$ cat config.mk
export PLATFORM = ihp-sg13g2
export DESIGN_NAME = mem_wr_rd_master_flat
export DESIGN_NICKNAME = d
export VERILOG_FILES = /design/src/rtl/mem_wr_rd_master_if.sv /design/src/rtl/mem_wr_rd_master.sv /design/src/flat_wrapper.sv
export SDC_FILE = /design/constraint.sdc
export NUM_CORES = 1
export LEC_CHECK = 0
export ABC_AREA = 1
export BUFFER_PORTS_ARGS = -buffer_cell sg13g2_buf_1
export CAP_MARGIN = 20
export CORE_MARGIN = 20
export CORE_UTILIZATION = 52
export DETAILED_ROUTE_END_ITERATION = 10
export GPL_TIMING_DRIVEN = 0
export PLACE_DENSITY_LB_ADDON = 0.2
export SETUP_SLACK_MARGIN = 0.02
export SKIP_CTS_REPAIR_TIMING = 1
export SLEW_MARGIN = 10
export SYNTH_ARGS = -nofsm -noshare
export SYNTH_HDL_FRONTEND = slang
export SYNTH_SLANG_ARGS = --single-unit
export TNS_END_PERCENT = 5
$ cat constraint.sdc
create_clock -name clk_i -period 1.63 [get_ports clk_i]
set_clock_uncertainty 0.05 [all_clocks]
set_input_delay 0.2445 -clock clk_i [delete_from_list [all_inputs] [get_ports clk_i]]
set_output_delay 0.2445 -clock clk_i [all_outputs]
set_load 0.1 [all_outputs]
$ cat src/rtl/mem_wr_rd_master_if.sv
// Valid/ready request bus between the memory self-test master and the
// single-port memory.
interface mem_wr_rd_master_if #(
  parameter int WIDTH      = 16,
  parameter int ADDR_WIDTH = 6
);
  logic                  valid_o;
  logic                  wr_rd_o;
  logic [ADDR_WIDTH-1:0] addr_o;
  logic [WIDTH-1:0]      wdata_o;
  logic [WIDTH-1:0]      rdata_i;
  logic                  ready_i;

  modport master (
    output valid_o, wr_rd_o, addr_o, wdata_o,
    input  rdata_i, ready_i
  );

  modport slave (
    input  valid_o, wr_rd_o, addr_o, wdata_o,
    output rdata_i, ready_i
  );
endinterface

$ cat src/rtl/mem_wr_rd_master.sv
// Memory self-test initiator: writes seed+k over an address range, reads it
// back, compares, and reports errors, the first failing address and timeouts.
module mem_wr_rd_master #(
  parameter int WIDTH      = 16,
  parameter int DEPTH      = 64,
  parameter int ADDR_WIDTH = $clog2(DEPTH),
  parameter int TIMEOUT    = 255
) (
  input  logic                  clk_i,
  input  logic                  rst_i,
  input  logic                  start_i,
  input  logic [ADDR_WIDTH-1:0] start_addr_i,
  input  logic [ADDR_WIDTH:0]   num_locs_i,
  input  logic [WIDTH-1:0]      seed_i,
  mem_wr_rd_master_if.master    mem,
  output logic                  busy_o,
  output logic                  done_o,
  output logic                  pass_o,
  output logic [ADDR_WIDTH:0]   err_cnt_o,
  output logic [ADDR_WIDTH-1:0] first_err_addr_o,
  output logic                  timeout_o
);

  localparam int TW = (TIMEOUT < 1) ? 1 : $clog2(TIMEOUT + 1);
  localparam logic [TW-1:0]         TLAST     = TW'(TIMEOUT - 1);
  localparam logic [ADDR_WIDTH:0]   DEPTH_N   = (ADDR_WIDTH + 1)'(DEPTH);
  localparam logic [ADDR_WIDTH-1:0] LAST_ADDR = ADDR_WIDTH'(DEPTH - 1);
  localparam logic [ADDR_WIDTH:0]   ERR_MAX   = '1;

  typedef enum logic [2:0] {IDLE, WR, GAP, RD, DONE} state_t;

  state_t                state_q;
  logic [ADDR_WIDTH-1:0] start_q;
  logic [WIDTH-1:0]      seed_q;
  logic [ADDR_WIDTH:0]   n_q;
  logic [ADDR_WIDTH:0]   k_q;
  logic [WIDTH-1:0]      exp_q;
  logic [TW-1:0]         tcnt_q;

  logic                  handshake;
  logic                  last_xfer;
  logic                  mismatch;
  logic [ADDR_WIDTH-1:0] next_addr;
  logic [ADDR_WIDTH:0]   n_eff;
  logic [WIDTH-1:0]      exp_next;

  assign handshake = mem.valid_o & mem.ready_i;
  assign last_xfer = (k_q == (n_q - (ADDR_WIDTH + 1)'(1)));
  assign mismatch  = (mem.rdata_i != exp_q);
  assign exp_next  = exp_q + WIDTH'(1);
  // Explicit wrap so non-power-of-two depths still stay inside the memory
  assign next_addr = (mem.addr_o == LAST_ADDR) ? '0 : mem.addr_o + ADDR_WIDTH'(1);
  assign n_eff     = (num_locs_i > DEPTH_N) ? DEPTH_N : num_locs_i;

  // Control FSM; every output, including the bus request, is registered here
  always_ff @(posedge clk_i or negedge rst_i) begin
    if (!rst_i) begin
      state_q          <= IDLE;
      start_q          <= '0;
      seed_q           <= '0;
      n_q              <= '0;
      k_q              <= '0;
      exp_q            <= '0;
      tcnt_q           <= '0;
      mem.valid_o      <= 1'b0;
      mem.wr_rd_o      <= 1'b0;
      mem.addr_o       <= '0;
      mem.wdata_o      <= '0;
      busy_o           <= 1'b0;
      done_o           <= 1'b0;
      pass_o           <= 1'b0;
      err_cnt_o        <= '0;
      first_err_addr_o <= '0;
      timeout_o        <= 1'b0;
    end else begin
      done_o <= 1'b0;
      case (state_q)
        IDLE: begin
          if (start_i) begin
            start_q          <= start_addr_i;
            seed_q           <= seed_i;
            n_q              <= n_eff;
            k_q              <= '0;
            tcnt_q           <= '0;
            err_cnt_o        <= '0;
            first_err_addr_o <= '0;
            timeout_o        <= 1'b0;
            if (n_eff == '0) begin
              state_q <= DONE;
              done_o  <= 1'b1;
              pass_o  <= 1'b1;
            end else begin
              state_q     <= WR;
              busy_o      <= 1'b1;
              pass_o      <= 1'b0;
              mem.valid_o <= 1'b1;
              mem.wr_rd_o <= 1'b1;
              mem.addr_o  <= start_addr_i;
              mem.wdata_o <= seed_i;
              exp_q       <= seed_i;
            end
          end
        end

        WR, RD: begin
          if (handshake) begin
            tcnt_q <= '0;
            if (state_q == RD && mismatch) begin
              if (err_cnt_o != ERR_MAX) err_cnt_o <= err_cnt_o + (ADDR_WIDTH + 1)'(1);
              if (err_cnt_o == '0) first_err_addr_o <= mem.addr_o;
            end
            if (last_xfer) begin
              mem.valid_o <= 1'b0;
              mem.wdata_o <= '0;
              if (state_q == WR) begin
                // Rewind to the start of the range during the gap cycle
                state_q    <= GAP;
                mem.addr_o <= start_q;
                k_q        <= '0;
                exp_q      <= seed_q;
              end else begin
                state_q     <= DONE;
                busy_o      <= 1'b0;
                done_o      <= 1'b1;
                pass_o      <= (err_cnt_o == '0) && !mismatch;
                mem.wr_rd_o <= 1'b0;
                mem.addr_o  <= '0;
              end
            end else begin
              k_q        <= k_q + (ADDR_WIDTH + 1)'(1);
              mem.addr_o <= next_addr;
              exp_q      <= exp_next;
              if (state_q == WR) mem.wdata_o <= exp_next;
            end
          end else if (mem.valid_o) begin
            if (tcnt_q == TLAST) begin
              state_q     <= DONE;
              timeout_o   <= 1'b1;
              busy_o      <= 1'b0;
              done_o      <= 1'b1;
              pass_o      <= 1'b0;
              mem.valid_o <= 1'b0;
              mem.wr_rd_o <= 1'b0;
              mem.addr_o  <= '0;
              mem.wdata_o <= '0;
            end else begin
              tcnt_q <= tcnt_q + TW'(1);
            end
          end
        end

        GAP: begin
          state_q     <= RD;
          tcnt_q      <= '0;
          mem.valid_o <= 1'b1;
          mem.wr_rd_o <= 1'b0;
          mem.wdata_o <= '0;
        end

        DONE: begin
          state_q <= IDLE;
        end

        default: begin
          state_q <= IDLE;
        end
      endcase
    end
  end

endmodule

$ cat src/flat_wrapper.sv
// flat-port wrapper written by rule: the top's interface ports become plain ports
module mem_wr_rd_master_flat 
#(
  parameter int WIDTH      = 16,
  parameter int DEPTH      = 64,
  parameter int ADDR_WIDTH = $clog2(DEPTH),
  parameter int TIMEOUT    = 255
)
  (clk_i, rst_i, start_i, start_addr_i, num_locs_i, seed_i, busy_o, done_o, pass_o, err_cnt_o, first_err_addr_o, timeout_o, mem_valid_o, mem_wr_rd_o, mem_addr_o, mem_wdata_o, mem_rdata_i, mem_ready_i);
  mem_wr_rd_master_if #(.WIDTH(WIDTH), .ADDR_WIDTH(ADDR_WIDTH)) mem_i ();
  input  logic clk_i;
  input  logic rst_i;
  input  logic start_i;
  input  logic [ADDR_WIDTH-1:0] start_addr_i;
  input  logic [ADDR_WIDTH:0] num_locs_i;
  input  logic [WIDTH-1:0] seed_i;
  output logic busy_o;
  output logic done_o;
  output logic pass_o;
  output logic [ADDR_WIDTH:0] err_cnt_o;
  output logic [ADDR_WIDTH-1:0] first_err_addr_o;
  output logic timeout_o;
  output wire logic [$bits(mem_i.valid_o)-1:0] mem_valid_o;
  output wire logic [$bits(mem_i.wr_rd_o)-1:0] mem_wr_rd_o;
  output wire logic [$bits(mem_i.addr_o)-1:0] mem_addr_o;
  output wire logic [$bits(mem_i.wdata_o)-1:0] mem_wdata_o;
  input wire logic [$bits(mem_i.rdata_i)-1:0] mem_rdata_i;
  input wire logic [$bits(mem_i.ready_i)-1:0] mem_ready_i;
  assign mem_valid_o = mem_i.valid_o;
  assign mem_wr_rd_o = mem_i.wr_rd_o;
  assign mem_addr_o = mem_i.addr_o;
  assign mem_wdata_o = mem_i.wdata_o;
  assign mem_i.rdata_i = mem_rdata_i;
  assign mem_i.ready_i = mem_ready_i;
  mem_wr_rd_master #(.WIDTH(WIDTH), .DEPTH(DEPTH), .ADDR_WIDTH(ADDR_WIDTH), .TIMEOUT(TIMEOUT)) u_core (.clk_i(clk_i), .rst_i(rst_i), .start_i(start_i), .start_addr_i(start_addr_i), .num_locs_i(num_locs_i), .seed_i(seed_i), .mem(mem_i), .busy_o(busy_o), .done_o(done_o), .pass_o(pass_o), .err_cnt_o(err_cnt_o), .first_err_addr_o(first_err_addr_o), .timeout_o(timeout_o));
endmodule
$ cat ihp-sg13g2_excerpts/config.mk
# Some lines of ihp-sg13g2/config.mk
# The design's config.mk overrides what is set with ?=.
export DONT_USE_CELLS += \
sg13g2_lgcp_1 \
sg13g2_sighold \
sg13g2_slgcp_1 \
sg13g2_dfrbp_2
export IO_PLACER_V ?= Metal2
export IO_PLACER_H ?= Metal3
export CORE_MARGIN ?= 17.5
export PLACE_DENSITY ?= 0.65
export MIN_ROUTING_LAYER    ?= Metal2
export MAX_ROUTING_LAYER    ?= Metal5
$ cat ihp-sg13g2_excerpts/tech.lef
# Some lines of ihp-sg13g2/lef/sg13g2_tech.lef
LAYER Metal1
  TYPE ROUTING ;
  DIRECTION HORIZONTAL ;
  PITCH 0.42 ;
  WIDTH 0.16 ;
END Metal1
LAYER Metal2
  TYPE ROUTING ;
  DIRECTION VERTICAL ;
  PITCH 0.48 ;
  WIDTH 0.20 ;
END Metal2
LAYER Metal3
  TYPE ROUTING ;
  DIRECTION HORIZONTAL ;
  PITCH 0.42 ;
  WIDTH 0.20 ;
END Metal3
LAYER Metal4
  TYPE ROUTING ;
  DIRECTION VERTICAL ;
  PITCH 0.48 ;
  WIDTH 0.20 ;
END Metal4
LAYER Metal5
  TYPE ROUTING ;
  DIRECTION HORIZONTAL ;
  PITCH 0.42 ;
  WIDTH 0.20 ;
END Metal5
# Some lines of ihp-sg13g2/lef/sg13g2_stdcell.lef
SITE CoreSite
  CLASS CORE ;
  SIZE 0.48 BY 3.78 ;
END CoreSite
$ cat ihp-sg13g2_excerpts/setRC.tcl
# Some lines of ihp-sg13g2/setRC.tcl
# Resistance in kohm and capacitance in pF, per um of wire. Final timing uses extracted values instead.
set_layer_rc -layer Metal2 -resistance 2.53519E-03 -capacitance 1.69121E-04
set_layer_rc -layer Metal3 -resistance 1.54329E-03 -capacitance 1.82832E-04
set_layer_rc -layer Metal4 -resistance 6.31424E-04 -capacitance 1.66454E-04
set_layer_rc -layer Metal5 -resistance 6.84051E-04 -capacitance 8.57431E-05
set_wire_rc -signal -resistance 2.07259E-03 -capacitance 1.73072E-04
set_wire_rc -clock -resistance 2.48603E-03 -capacitance 1.44812E-04
$ cat ihp-sg13g2_excerpts/cells.lib
/* Excerpt of the cell library that the flow read, with its values unchanged. Cells: for some kinds
   of gate, the type with the most instances after synthesis of the first run. Some cells of the
   worst setup path after synthesis of the first run are included. Delay tables are given for some
   arcs of that path, cut to the rows and columns near its slews and loads. Where several tables fit
   an arc's edges, the slowest sets its delay; tables that set no delay on this path are left out.
   Further tables are examples, with their first few index points only. Everything else is left out.
   */
/* ihp-sg13g2/lib/sg13g2_stdcell_typ_1p20V_25C.lib */
library (sg13g2_stdcell_typ_1p20V_25C) {
  delay_model : table_lookup;
  capacitive_load_unit (1,pf);
  leakage_power_unit : "1pW";
  time_unit : "1ns";
  voltage_unit : "1V";
  nom_temperature : 25;
  nom_voltage : 1.2;
  operating_conditions (sg13g2_stdcell_typ_1p20V_25C) {
    process : 1;
    temperature : 25;
    voltage : 1.2;
  }
  lu_table_template (TIMING_DELAY_7x7ds1) {
    variable_1 : input_net_transition;
    variable_2 : total_output_net_capacitance;
  }
  power_lut_template (passive_POWER_7x1ds1) {
    variable_1 : input_transition_time;
  }
  cell (sg13g2_buf_1) {
    area : 7.2576;
    pin (X) {
      direction : "output";
      function : "A";
      max_capacitance : 0.3;
      timing () {
        related_pin : "A";
        timing_sense : positive_unate;
        timing_type : combinational;
        cell_rise (TIMING_DELAY_7x7ds1) {
          index_1 ("0.0186, 0.0966, 0.174");
          index_2 ("0.0234, 0.039");
          values ( \
            "0.115315, 0.158891", \
            "0.149228, 0.192875", \
            "0.170779, 0.214343" \
          );
        }
      }
    }
    pin (A) {
      direction : "input";
      capacitance : 0.00226339;
    }
  }
  cell (sg13g2_dfrbpq_1) {
    area : 48.9888;
    cell_leakage_power : 510.516;
    pin (Q) {
      direction : "output";
      function : "IQ";
      max_capacitance : 0.3;
      timing () {
        related_pin : "CLK";
        timing_sense : non_unate;
        timing_type : rising_edge;
        cell_rise (TIMING_DELAY_7x7ds1) {
          index_1 ("0.0186, 0.0966, 0.174");
          index_2 ("0.0648, 0.108, 0.18");
          values ( \
            "0.336742, 0.456284, 0.655461", \
            "0.374646, 0.494267, 0.693571", \
            "0.400172, 0.519756, 0.718981" \
          );
        }
      }
    }
    pin (CLK) {
      direction : "input";
      capacitance : 0.00276968;
      internal_power () {
        rise_power (passive_POWER_7x1ds1) {
          index_1 ("0.0186, 0.0966");
          values ( \
            "0.0110468, 0.0106605" \
          );
        }
      }
    }
    pin (D) {
      direction : "input";
      capacitance : 0.00141962;
    }
    pin (RESET_B) {
      direction : "input";
      capacitance : 0.00508666;
    }
    ff (IQ,IQN) {
      clear : "RESET_B'";
      clocked_on : "CLK";
      next_state : "D";
    }
  }
  cell (sg13g2_inv_1) {
    area : 5.4432;
    cell_leakage_power : 63.0032;
    pin (Y) {
      direction : "output";
      function : "!(A)";
      max_capacitance : 0.3;
    }
    pin (A) {
      direction : "input";
      capacitance : 0.00286745;
    }
  }
  cell (sg13g2_mux2_1) {
    area : 18.144;
    pin (X) {
      direction : "output";
      function : "(!S*A0)+(S*A1)";
      max_capacitance : 0.3;
      timing () {
        related_pin : "S";
        timing_sense : negative_unate;
        timing_type : combinational;
        when : "(A0 * !A1)";
        cell_fall (TIMING_DELAY_7x7ds1) {
          index_1 ("0.0186, 0.0966");
          index_2 ("0.001, 0.0234");
          values ( \
            "0.138607, 0.204684", \
            "0.171992, 0.237997" \
          );
        }
      }
    }
    pin (A0) {
      direction : "input";
      capacitance : 0.00278055;
    }
    pin (A1) {
      direction : "input";
      capacitance : 0.00288461;
    }
    pin (S) {
      direction : "input";
      capacitance : 0.00505031;
    }
  }
  cell (sg13g2_nand2_1) {
    area : 7.2576;
    cell_leakage_power : 81.2456;
    pin (Y) {
      direction : "output";
      function : "!(A*B)";
      max_capacitance : 0.3;
      timing () {
        related_pin : "A";
        timing_sense : negative_unate;
        timing_type : combinational;
        cell_fall (TIMING_DELAY_7x7ds1) {
          index_1 ("0.3294, 0.6408, 1.263");
          index_2 ("0.001, 0.0234");
          values ( \
            "0.083334, 0.257155", \
            "0.108238, 0.339725", \
            "0.142924, 0.458353" \
          );
        }
      }
    }
    pin (A) {
      direction : "input";
      capacitance : 0.00288593;
    }
    pin (B) {
      direction : "input";
      capacitance : 0.00297812;
    }
  }
  cell (sg13g2_nand2_2) {
    area : 10.8864;
    pin (Y) {
      direction : "output";
      function : "!(A*B)";
      max_capacitance : 0.6;
      timing () {
        related_pin : "B";
        timing_sense : negative_unate;
        timing_type : combinational;
        cell_fall (TIMING_DELAY_7x7ds1) {
          index_1 ("0.0186, 0.0966, 0.174, 0.3294");
          index_2 ("0.001, 0.0468");
          values ( \
            "0.0335398, 0.133185", \
            "0.0573555, 0.170153", \
            "0.0707263, 0.201703", \
            "0.0874377, 0.253501" \
          );
        }
      }
    }
    pin (A) {
      direction : "input";
      capacitance : 0.00559162;
    }
    pin (B) {
      direction : "input";
      capacitance : 0.00571313;
    }
  }
  cell (sg13g2_nor2_1) {
    area : 7.2576;
    cell_leakage_power : 82.9235;
    pin (Y) {
      direction : "output";
      function : "!(A+B)";
      max_capacitance : 0.3;
      timing () {
        related_pin : "A";
        timing_sense : negative_unate;
        timing_type : combinational;
        cell_rise (TIMING_DELAY_7x7ds1) {
          index_1 ("0.0966, 0.174");
          index_2 ("0.001, 0.0234");
          values ( \
            "0.0656106, 0.20404", \
            "0.078468, 0.231196" \
          );
        }
      }
    }
    pin (A) {
      direction : "input";
      capacitance : 0.00304068;
    }
    pin (B) {
      direction : "input";
      capacitance : 0.00291906;
    }
  }
  cell (sg13g2_o21ai_1) {
    area : 9.072;
    pin (Y) {
      direction : "output";
      function : "!((A1+A2)*B1)";
      max_capacitance : 0.3;
      timing () {
        related_pin : "A2";
        timing_sense : negative_unate;
        timing_type : combinational;
        cell_rise (TIMING_DELAY_7x7ds1) {
          index_1 ("0.0186, 0.0966");
          index_2 ("0.001, 0.0234");
          values ( \
            "0.0584838, 0.216364", \
            "0.0878974, 0.251992" \
          );
        }
      }
    }
    pin (A1) {
      direction : "input";
      capacitance : 0.00337155;
    }
    pin (A2) {
      direction : "input";
      capacitance : 0.0033406;
    }
    pin (B1) {
      direction : "input";
      capacitance : 0.00320963;
    }
  }
}
The excerpt's cells in the synthesized netlist of the first run:

Cells by type
* dfrbpq_1: count 104, area 5094.8 sq um
* inv_1: count 104, area 566.1 sq um
* nand2_1: count 97, area 704.0 sq um
* nor2_1: count 79, area 573.4 sq um
* o21ai_1: count 71, area 644.1 sq um
* buf_1: count 11, area 79.8 sq um
* mux2_1: count 6, area 108.9 sq um
* nand2_2: count 6, area 65.3 sq um
* other types (22): count 248, area 2579.4 sq um
* all cells: count 726, area 10415.8 sq um

Cell delays on the worst setup path before layout of the first run:

OpenSTA, ideal clock, no wires.

* path kind: register to register
* launch clock arrival: 0.0000 ns

Arcs
* dfrbpq_1: pins CLK->Q, edges rise->rise, input slew 0.0000 ns, output load 0.1120 pF, arc delay 0.4584 ns, output arrival 0.4584 ns
* nand2_1: pins A->Y, edges rise->fall, input slew 0.4585 ns, output load 0.0059 pF, arc delay 0.1368 ns, output arrival 0.5952 ns
* nor2_1: pins A->Y, edges fall->rise, input slew 0.1110 ns, output load 0.0023 pF, arc delay 0.0761 ns, output arrival 0.6713 ns
* buf_1: pins A->X, edges rise->rise, input slew 0.0482 ns, output load 0.0301 pF, arc delay 0.1470 ns, output arrival 0.8183 ns
* nand2_2: pins B->Y, edges rise->fall, input slew 0.1310 ns, output load 0.0208 pF, arc delay 0.1157 ns, output arrival 0.9340 ns
* o21ai_1: pins A2->Y, edges fall->rise, input slew 0.0831 ns, output load 0.0027 pF, arc delay 0.0949 ns, output arrival 1.0289 ns
* buf_2: pins A->X, edges rise->rise, input slew 0.0724 ns, output load 0.0173 pF, arc delay 0.1071 ns, output arrival 1.1360 ns
* buf_2: pins A->X, edges rise->rise, input slew 0.0484 ns, output load 0.0358 pF, arc delay 0.1239 ns, output arrival 1.2599 ns
* mux2_1: pins S->X, edges rise->fall, input slew 0.0831 ns, output load 0.0014 pF, arc delay 0.1675 ns, output arrival 1.4274 ns

* data arrival time: 1.4274 ns
* data required time: 1.4539 ns
* path slack: 0.0266 ns

==> results of run 1 <==
==> synthesized netlist by cell type (2+ instances only) <==
cell type        number  area [um2]
sg13g2_dfrbpq_1     104        5090
sg13g2_inv_1        104         566
sg13g2_nand2_1       97         704
sg13g2_nor2_1        79         573
sg13g2_a21oi_1       72         653
sg13g2_o21ai_1       71         644
sg13g2_nand3_1       39         354
sg13g2_xnor2_1       23         334
sg13g2_a22oi_1       18         195
sg13g2_nand2b_1      13         118
sg13g2_nand4_1       13         142
sg13g2_nor3_1        13         118
sg13g2_buf_1         11        79.8
sg13g2_buf_2         10        90.7
sg13g2_nor2b_1        8        72.6
sg13g2_mux2_1         6         109
sg13g2_nand2_2        6        65.3
sg13g2_xor2_1         6        87.1
sg13g2_inv_2          5        36.3
sg13g2_nor2_2         5        54.4
sg13g2_buf_4          4        58.1
sg13g2_nor3_2         4        65.3
sg13g2_and2_1         3        27.2
sg13g2_nor4_1         3        32.7
sg13g2_a21o_1         2        25.4
sg13g2_buf_8          2        47.2
sg13g2_nand3b_1       2        25.4
==> cell type report <==
cell class / instances / area share, %
plain buffers: 27 / 2.91
repair buffers: 155 / 11.1
clock buffers: 17 / 5.82
inverters: 109 / 4.82
clock inverters: 8 / 0.338
multi-input cells: 486 / 35.4
flip-flops and latches: 104 / 39.7
==> where the power goes <==
part           internal [uW]  switching (uW)
combinational           2070            3960
sequential              4900             454
clock                   1480             752
total                   8450            5170
==> critical path: cells and delay by family (launching register included) <==
kind,cells,cell delay (ns)
AND/OR/NAND/NOR,7,0.76
AO/OA/AOI/OAI,2,0.23
XOR/XNOR,1,0.12
flip-flops,1,0.19
buffers and inverters,5,0.41
==> logic make-up after synthesis <==
family                    share of synthesized area, %
buffers and inverters                             8.43
DFF                                               48.9
and+or+nand+nor                                   22.7
AOI/OAI and AO/OA                                 14.9
muxes                                             1.05
xor gates and xnor gates                          4.04
==> sequential cells by signal, indices dropped and copies added (netlist names) <==
signal and count:
u_core.busy_o 1, u_core.done_o 1, u_core.err_cnt_o 7, u_core.exp_q 16, u_core.first_err_addr_o 6, u_core.k_q 7, u_core.mem.addr_o 6, u_core.mem.valid_o 1
u_core.mem.wdata_o 16, u_core.mem.wr_rd_o 1, u_core.n_q 7, u_core.pass_o 1, u_core.seed_q 16, u_core.start_q 6, u_core.state_q 3, u_core.tcnt_q 8
u_core.timeout_o 1
==> routing by layer <==
layer | GRT usage (%) | part of all wire, % | wire length [um]
Metal2 | 23.3 | 51 | 12100
Metal3 | 15.4 | 45 | 10700
Metal5 | 0 | 0.050 | 12
Metal4 | 0.136 | 4.5 | 1060
==> per-stage QoR <==
step | total power (uW) | worst slack, ns | cells | area [um2]
6_report | 13600 | -0.277 | 906 | 12900
5_1_grt | 14200 | -0.430 | 906 | 12900
4_1_cts | 12800 | -0.884 | 885 | 12200
3_5_place_dp | 10500 | -0.826 | 860 | 11400
3_3_place_gp | 10300 | -1.39 | 815 | 11100
2_1_floorplan | 9170 | 0.0266 | 726 | 10400
==> worst max-delay path by stage <==
| stage | from | to | depth (start not counted) |
|---|---|---|---|
| CTS | u_core.state_q[2] | u_core.exp_q[9] | 16 |
| floorplan | u_core.mem.valid_o | u_core.mem.wdata_o[10] | 8 |
| finish | u_core.n_q[1] | u_core.exp_q[9] | 15 |
| detailed placement | u_core.state_q[2] | u_core.exp_q[5] | 16 |
| global placement | rst_i | u_core.k_q[2] | 1 |
| global route | u_core.n_q[1] | u_core.exp_q[9] | 15 |
==> load_flow_metrics.sql, run 1 <==
INSERT INTO impl_metrics (metric_group, metric, value, unit) VALUES
('worst_setup_path', 'crit_path_cell_trace', 'nor2_2, nand3_1, nand2b_2, xnor2_1, and2_1, nor3_2, nand2_2, buf_8, o21ai_1, nor2_2, buf_8, buf_16, buf_16, buf_16, o21ai_1', ''),
('worst_setup_path', 'critical_path.endpoint_type', 'register', ''),
('logic_synthesis', 'syn-instance-count', '726', ''),
('logic_synthesis', 'total_of_flip_flops_plus_latches_after_synthesis', '104', ''),
('power', 'power_dens_cells', '1060', 'mW/mm2'),
('routing', 'drc_violation_total_after_the_first_tritonroute_iteration', '296', ''),
('logic_synthesis', 'yosys_cell_types', '30', ''),
('grt', 'antenna_violations_before_repair', '0', ''),
('sta', 'final_report_max_slew_violation_count', '0', ''),
('layout', 'ratio_of_cells_with_drive_above_1_in_the_final_layout', '12.6', '%'),
('place', 'placement.io_buffers', '89', ''),
('worst_setup_path', 'critPathArrivalTime', '2.01', 'ns'),
('routing', 'detail_route.vias_per_cell', '6.19', ''),
('worst_setup_path', 'worst_r2r_startpoint', 'u_core.n_q[1]', ''),
('min_path', 'hold_start', 'num_locs_i[5]', ''),
('layout', 'final.fill_count', '931', ''),
('job', 'max-cap-violations', '0', ''),
('worst_setup_path', 'critPathMostFrequentCell', 'sg13g2_buf_16', ''),
('cts', 'clkSinkCount', '104', ''),
('power', 'peakVddDrop', '35000', 'uV'),
('worst_setup_path', 'crit_slowest_cell', 'sg13g2_dfrbpq_2', ''),
('floorplan', 'dieHeight', '182', 'um'),
('grt', 'grt_usage', '9.46', '%'),
('floorplan', 'die_area', '0.0330', 'mm2'),
('floorplan', 'io_pins', '90', ''),
('power', 'leakagePower', '0.486', 'uW'),
('grt', 'globalRoute.totalOverflow', '0', ''),
('floorplan', 'horizontal_die_dimension', '182', 'um'),
('grt', 'grt_max_degree', '17', ''),
('status', 'violations', 'max-fanout violations, negative setup slack', ''),
('worst_setup_path', 'rrSetupSlack', '-0.28', 'ns'),
('layout', 'utilization', '67.0', '%'),
('layout', 'syn2layout_area_growth', '23.5', '%'),
('sta', 'setup_viol_count_final', '53', ''),
('sta', 'unrepaired_setup_endpoints_after_global_routing', 'yes', ''),
('routing', 'finalWirelength', '23800', 'um'),
('status', 'status', 'finished, violations left', ''),
('sta', 'drv_fanout', '1', ''),
('place', 'place.gp.congestion', '0.534', ''),
('layout', 'layout.nets', '949', ''),
('routing', 'via_count', '5609', ''),
('cts', 'clk_pin_slew_worst_paths', '0.03', 'ns'),
('sta', 'setup_slack_after_layout', '-0.277', 'ns'),
('routing', 'final_antenna_net_count', '0', ''),
('sta', 'achievable-frequency', '524', 'MHz'),
('cts', 'htree_levels', '4', ''),
('grt', 'first_global_vias', '5467', ''),
('floorplan', 'floorplan.initialDensity', '54.2', '%'),
('layout', 'most-common-layout-cells', 'sg13g2_buf_1, sg13g2_inv_1, sg13g2_dfrbpq_1', ''),
('logic_synthesis', 'syn-cell-area', '0.0104', 'mm2'),
('worst_setup_path', 'cpPeakStageDelay', '0.19', 'ns'),
('layout', 'antenna_diode_count', '0', ''),
('cts', 'cts_tree', 'built', ''),
('floorplan', 'tapCellCount', '0', ''),
('worst_setup_path', 'regToRegEndpoint', 'u_core.exp_q[9]', ''),
('min_path', 'min-delay-path-class', 'in -> reg', ''),
('routing', 'drtPass1Iterations', '5', ''),
('cts', 'numCtsBuffers', '17', ''),
('worst_setup_path', 'path_class', 'reg -> reg', ''),
('sta', 'worst_slew_pin_slew', '0.449', 'ns'),
('worst_setup_path', 'critPathRequiredTime', '1.74', 'ns'),
('logic_synthesis', 'synth_warnings', '1', ''),
('grt', 'global_route_wire_length_before_repair', '35800', 'um'),
('min_path', 'timing.hold.worst_path_depth', '3', ''),
('layout', 'final_common_cell', 'sg13g2_buf_1', ''),
('floorplan', 'core_area', '0.0192', 'mm2'),
('layout', 'layout.area.seq', '0.00510', 'mm2'),
('routing', 'remaining_drc_errors', '0', ''),
('worst_setup_path', 'cp_max_fo', '8', ''),
('floorplan', 'rows', '36', ''),
('cts', 'insertion_delay_to_the_later_sink_of_the_worst_skew_pair', '0.30', 'ns');
No activity file was read; power rests on OpenSTA's default activity.
==> run 2, diff against run 1 <==
--- a/config.mk
+++ b/config.mk
@@ -12,7 +12,7 @@
 export CORE_UTILIZATION = 52
 export DETAILED_ROUTE_END_ITERATION = 10
 export GPL_TIMING_DRIVEN = 0
-export PLACE_DENSITY_LB_ADDON = 0.2
+export PLACE_DENSITY = 0.84
 export SETUP_SLACK_MARGIN = 0.02
 export SKIP_CTS_REPAIR_TIMING = 1
 export SLEW_MARGIN = 10
==> run 2 against run 1 <==
The flow still finishes with violations (max-fanout violations, negative setup slack); global-route usage about the same; final area about the same; worst hold slack got worse by 0.0065 ns; register-to-register slack lost 0.04 ns; setup slack worse by 0.041 ns; critical path depth increased by 1; utilization decreased by 0.066 points; critical path type unchanged; critical endpoint is now u_core.exp_q[3].
==> load_flow_metrics.sql, run 2 (same netlist as run 1, synthesis figures left out) <==
INSERT INTO impl_metrics (metric_group, metric, value, unit) VALUES
('sta', 'max_slew_margin', '81.6', '%'),
('sta', 'drv_fanout', '1', ''),
('floorplan', 'floorplan.initialDensity', '54.2', '%'),
('place', 'detailedPlacementHpwl', '18400', 'um'),
('status', 'violations', 'max-fanout violations, negative setup slack', ''),
('sta', 'final.min_clock_period', '1.95', 'ns'),
('routing', 'drtPass1Iterations', '5', ''),
('layout', 'antenna_diode_count', '0', ''),
('sta', 'worst_hold_slack', '0.0650', 'ns'),
('layout', 'layout.nets', '952', ''),
('floorplan', 'dieHeight', '182', 'um'),
('worst_setup_path', 'worst_r2r_startpoint', 'u_core.n_q[1]', ''),
('grt', 'grt_usage', '9.47', '%'),
('cts', 'numCtsBuffers', '17', ''),
('grt', 'global_route_wire_length_before_repair', '35700', 'um'),
('cts', 'insertion_delay_to_the_later_sink_of_the_worst_skew_pair', '0.30', 'ns'),
('routing', 'finalWirelength', '24900', 'um'),
('sta', 'hold_viol', '0', ''),
('job', 'max-cap-violations', '0', ''),
('cts', 'cts_tree', 'built', ''),
('sta', 'achievable-frequency', '513', 'MHz'),
('routing', 'via_count', '5704', ''),
('min_path', 'hold_start', 'num_locs_i[4]', ''),
('worst_setup_path', 'critPathRequiredTime', '1.74', 'ns'),
('floorplan', 'die_area', '0.0330', 'mm2'),
('cts', 'clkSinkCount', '104', ''),
('grt', 'antenna_violations_before_repair', '0', ''),
('grt', 'first_global_vias', '5439', ''),
('place', 'placement.io_buffers', '89', ''),
('cts', 'clk_pin_slew_worst_paths', '0.03', 'ns'),
('power', 'total_power', '13700', 'uW'),
('cts', 'clockBufferDepth', '2', ''),
('power', 'peakVddDrop', '26100', 'uV'),
('layout', 'ratio_of_cells_with_drive_above_1_in_the_final_layout', '12.9', '%'),
('floorplan', 'horizontal_die_dimension', '182', 'um'),
('sta', 'worst_slew_pin_slew', '0.461', 'ns'),
('place', 'place.gp.congestion', '0.525', ''),
('worst_setup_path', 'worstSetupStartpointType', 'register', ''),
('worst_setup_path', 'critical_path.endpoint_type', 'register', ''),
('min_path', 'timing.hold.worst_path_depth', '3', ''),
('sta', 'final_report_max_slew_violation_count', '0', ''),
('worst_setup_path', 'r2r.worst_path.cells', '16', ''),
('worst_setup_path', 'worstSetupStartpoint', 'u_core.n_q[1]', ''),
('power', 'leakagePower', '0.491', 'uW'),
('min_path', 'worstHoldEndpoint', 'u_core.n_q[4]', ''),
('power', 'power_dens_cells', '1070', 'mW/mm2'),
('worst_setup_path', 'cp_max_fo', '5', ''),
('routing', 'remaining_drc_errors', '0', ''),
('layout', 'largest_registers', 'u_core.exp_q: 16 flops, u_core.mem.wdata_o: 16 flops, u_core.seed_q: 16 flops', ''),
('routing', 'detail_route.vias_per_cell', '6.28', ''),
('cts', 'clk_root_buffer_cell', 'sg13g2_buf_8', ''),
('worst_setup_path', 'rrSetupSlack', '-0.32', 'ns'),
('layout', 'most-common-layout-cells', 'sg13g2_buf_1, sg13g2_inv_1, sg13g2_dfrbpq_1', ''),
('layout', 'final_area', '0.0129', 'mm2'),
('floorplan', 'core_area', '0.0192', 'mm2'),
('layout', 'syn2layout_area_growth', '23.4', '%'),
('floorplan', 'tapCellCount', '0', ''),
('worst_setup_path', 'path_class', 'reg -> reg', ''),
('sta', 'period_share', '120', '%'),
('routing', 'detail_route.wl_per_cell', '27.3', 'um'),
('min_path', 'min-delay-path-class', 'in -> reg', ''),
('worst_setup_path', 'critPathArrivalTime', '2.05', 'ns'),
('status', 'status', 'finished, violations left', ''),
('place', 'placed_cell_area', '0.0114', 'mm2'),
('worst_setup_path', 'regToRegEndpoint', 'u_core.exp_q[3]', ''),
('routing', 'final_antenna_net_count', '0', ''),
('routing', 'drc_violation_total_after_the_first_tritonroute_iteration', '413', ''),
('sta', 'setup_viol_count_final', '52', ''),
('floorplan', 'rows', '36', ''),
('grt', 'globalRoute.totalOverflow', '0', ''),
('sta', 'unrepaired_setup_endpoints_after_global_routing', 'yes', ''),
('floorplan', 'io_pins', '90', ''),
('cts', 'htree_levels', '4', ''),
('grt', 'grt_max_degree', '17', ''),
('sta', 'setup_slack_after_layout', '-0.318', 'ns'),
('layout', 'final_common_cell', 'sg13g2_buf_1', '');
-- run 2: routing by layer --
| layer | part of all wire [%] | up-vias | wire [um] | GRT usage (%) |
|---|---|---|---|---|
| Metal1 | - | 2814 | - | - |
| Metal2 | 49 | 2594 | 12200 | 23.1 |
| Metal3 | 43 | 294 | 10800 | 15.4 |
| Metal4 | 7.4 | 2 | 1850 | 0.298 |
| Metal5 | 0.028 | - | 7 | 0 |
-- run 2: area by class of cell --
type	instances	area, um2
Buffer	27	365
Clock buffer	17	749
Clock inverter	8	43.5
Fill cell	899	6350
Inverter	109	624
Multi-Input combinational cell	486	4540
Sequential cell	104	5110
Timing Repair Buffer	158	1420
-- run 2: through the flow --
stage               utilization (%)  setup slack (ns)  setup TNS (ns)  std cells
floorplan                         -            0.0266               0        726
global placement               57.6             -1.41         -153.98        815
detailed placement             59.2            -0.759          -31.09        858
CTS                            63.4            -0.766          -32.83        883
global route                   66.9            -0.431          -12.87        909
finish                         66.9            -0.318           -7.59        909
-- run 2: worst max path at each step --
stage,to,slack [ns],cells after the start
after floorplan,u_core.mem.wdata_o[10],0.03,8
after global placement,u_core.mem.addr_o[2],-1.41,1
after detailed placement,u_core.exp_q[5],-0.76,16
after CTS,u_core.exp_q[5],-0.77,16
after global routing,u_core.exp_q[3],-0.43,16
final,u_core.exp_q[3],-0.32,16
-- run 2: power breakdown --
part	switching, uW	internal, uW
clock	781	1480
combinational	4040	2060
sequential	450	4900
-- run 2: worst max-delay path, stage by stage (launching register included) --
cell	delay (ns)
sg13g2_dfrbpq_2	0.19
sg13g2_nor2_2	0.08
sg13g2_nand3_1	0.11
sg13g2_buf_1	0.10
sg13g2_buf_1	0.07
sg13g2_xnor2_1	0.10
sg13g2_xnor2_1	0.12
sg13g2_nor3_2	0.11
sg13g2_nand2_2	0.07
sg13g2_buf_8	0.09
sg13g2_o21ai_1	0.17
sg13g2_nor2_2	0.12
sg13g2_buf_8	0.10
sg13g2_buf_16	0.07
sg13g2_buf_16	0.07
sg13g2_buf_2	0.08
sg13g2_o21ai_1	0.11
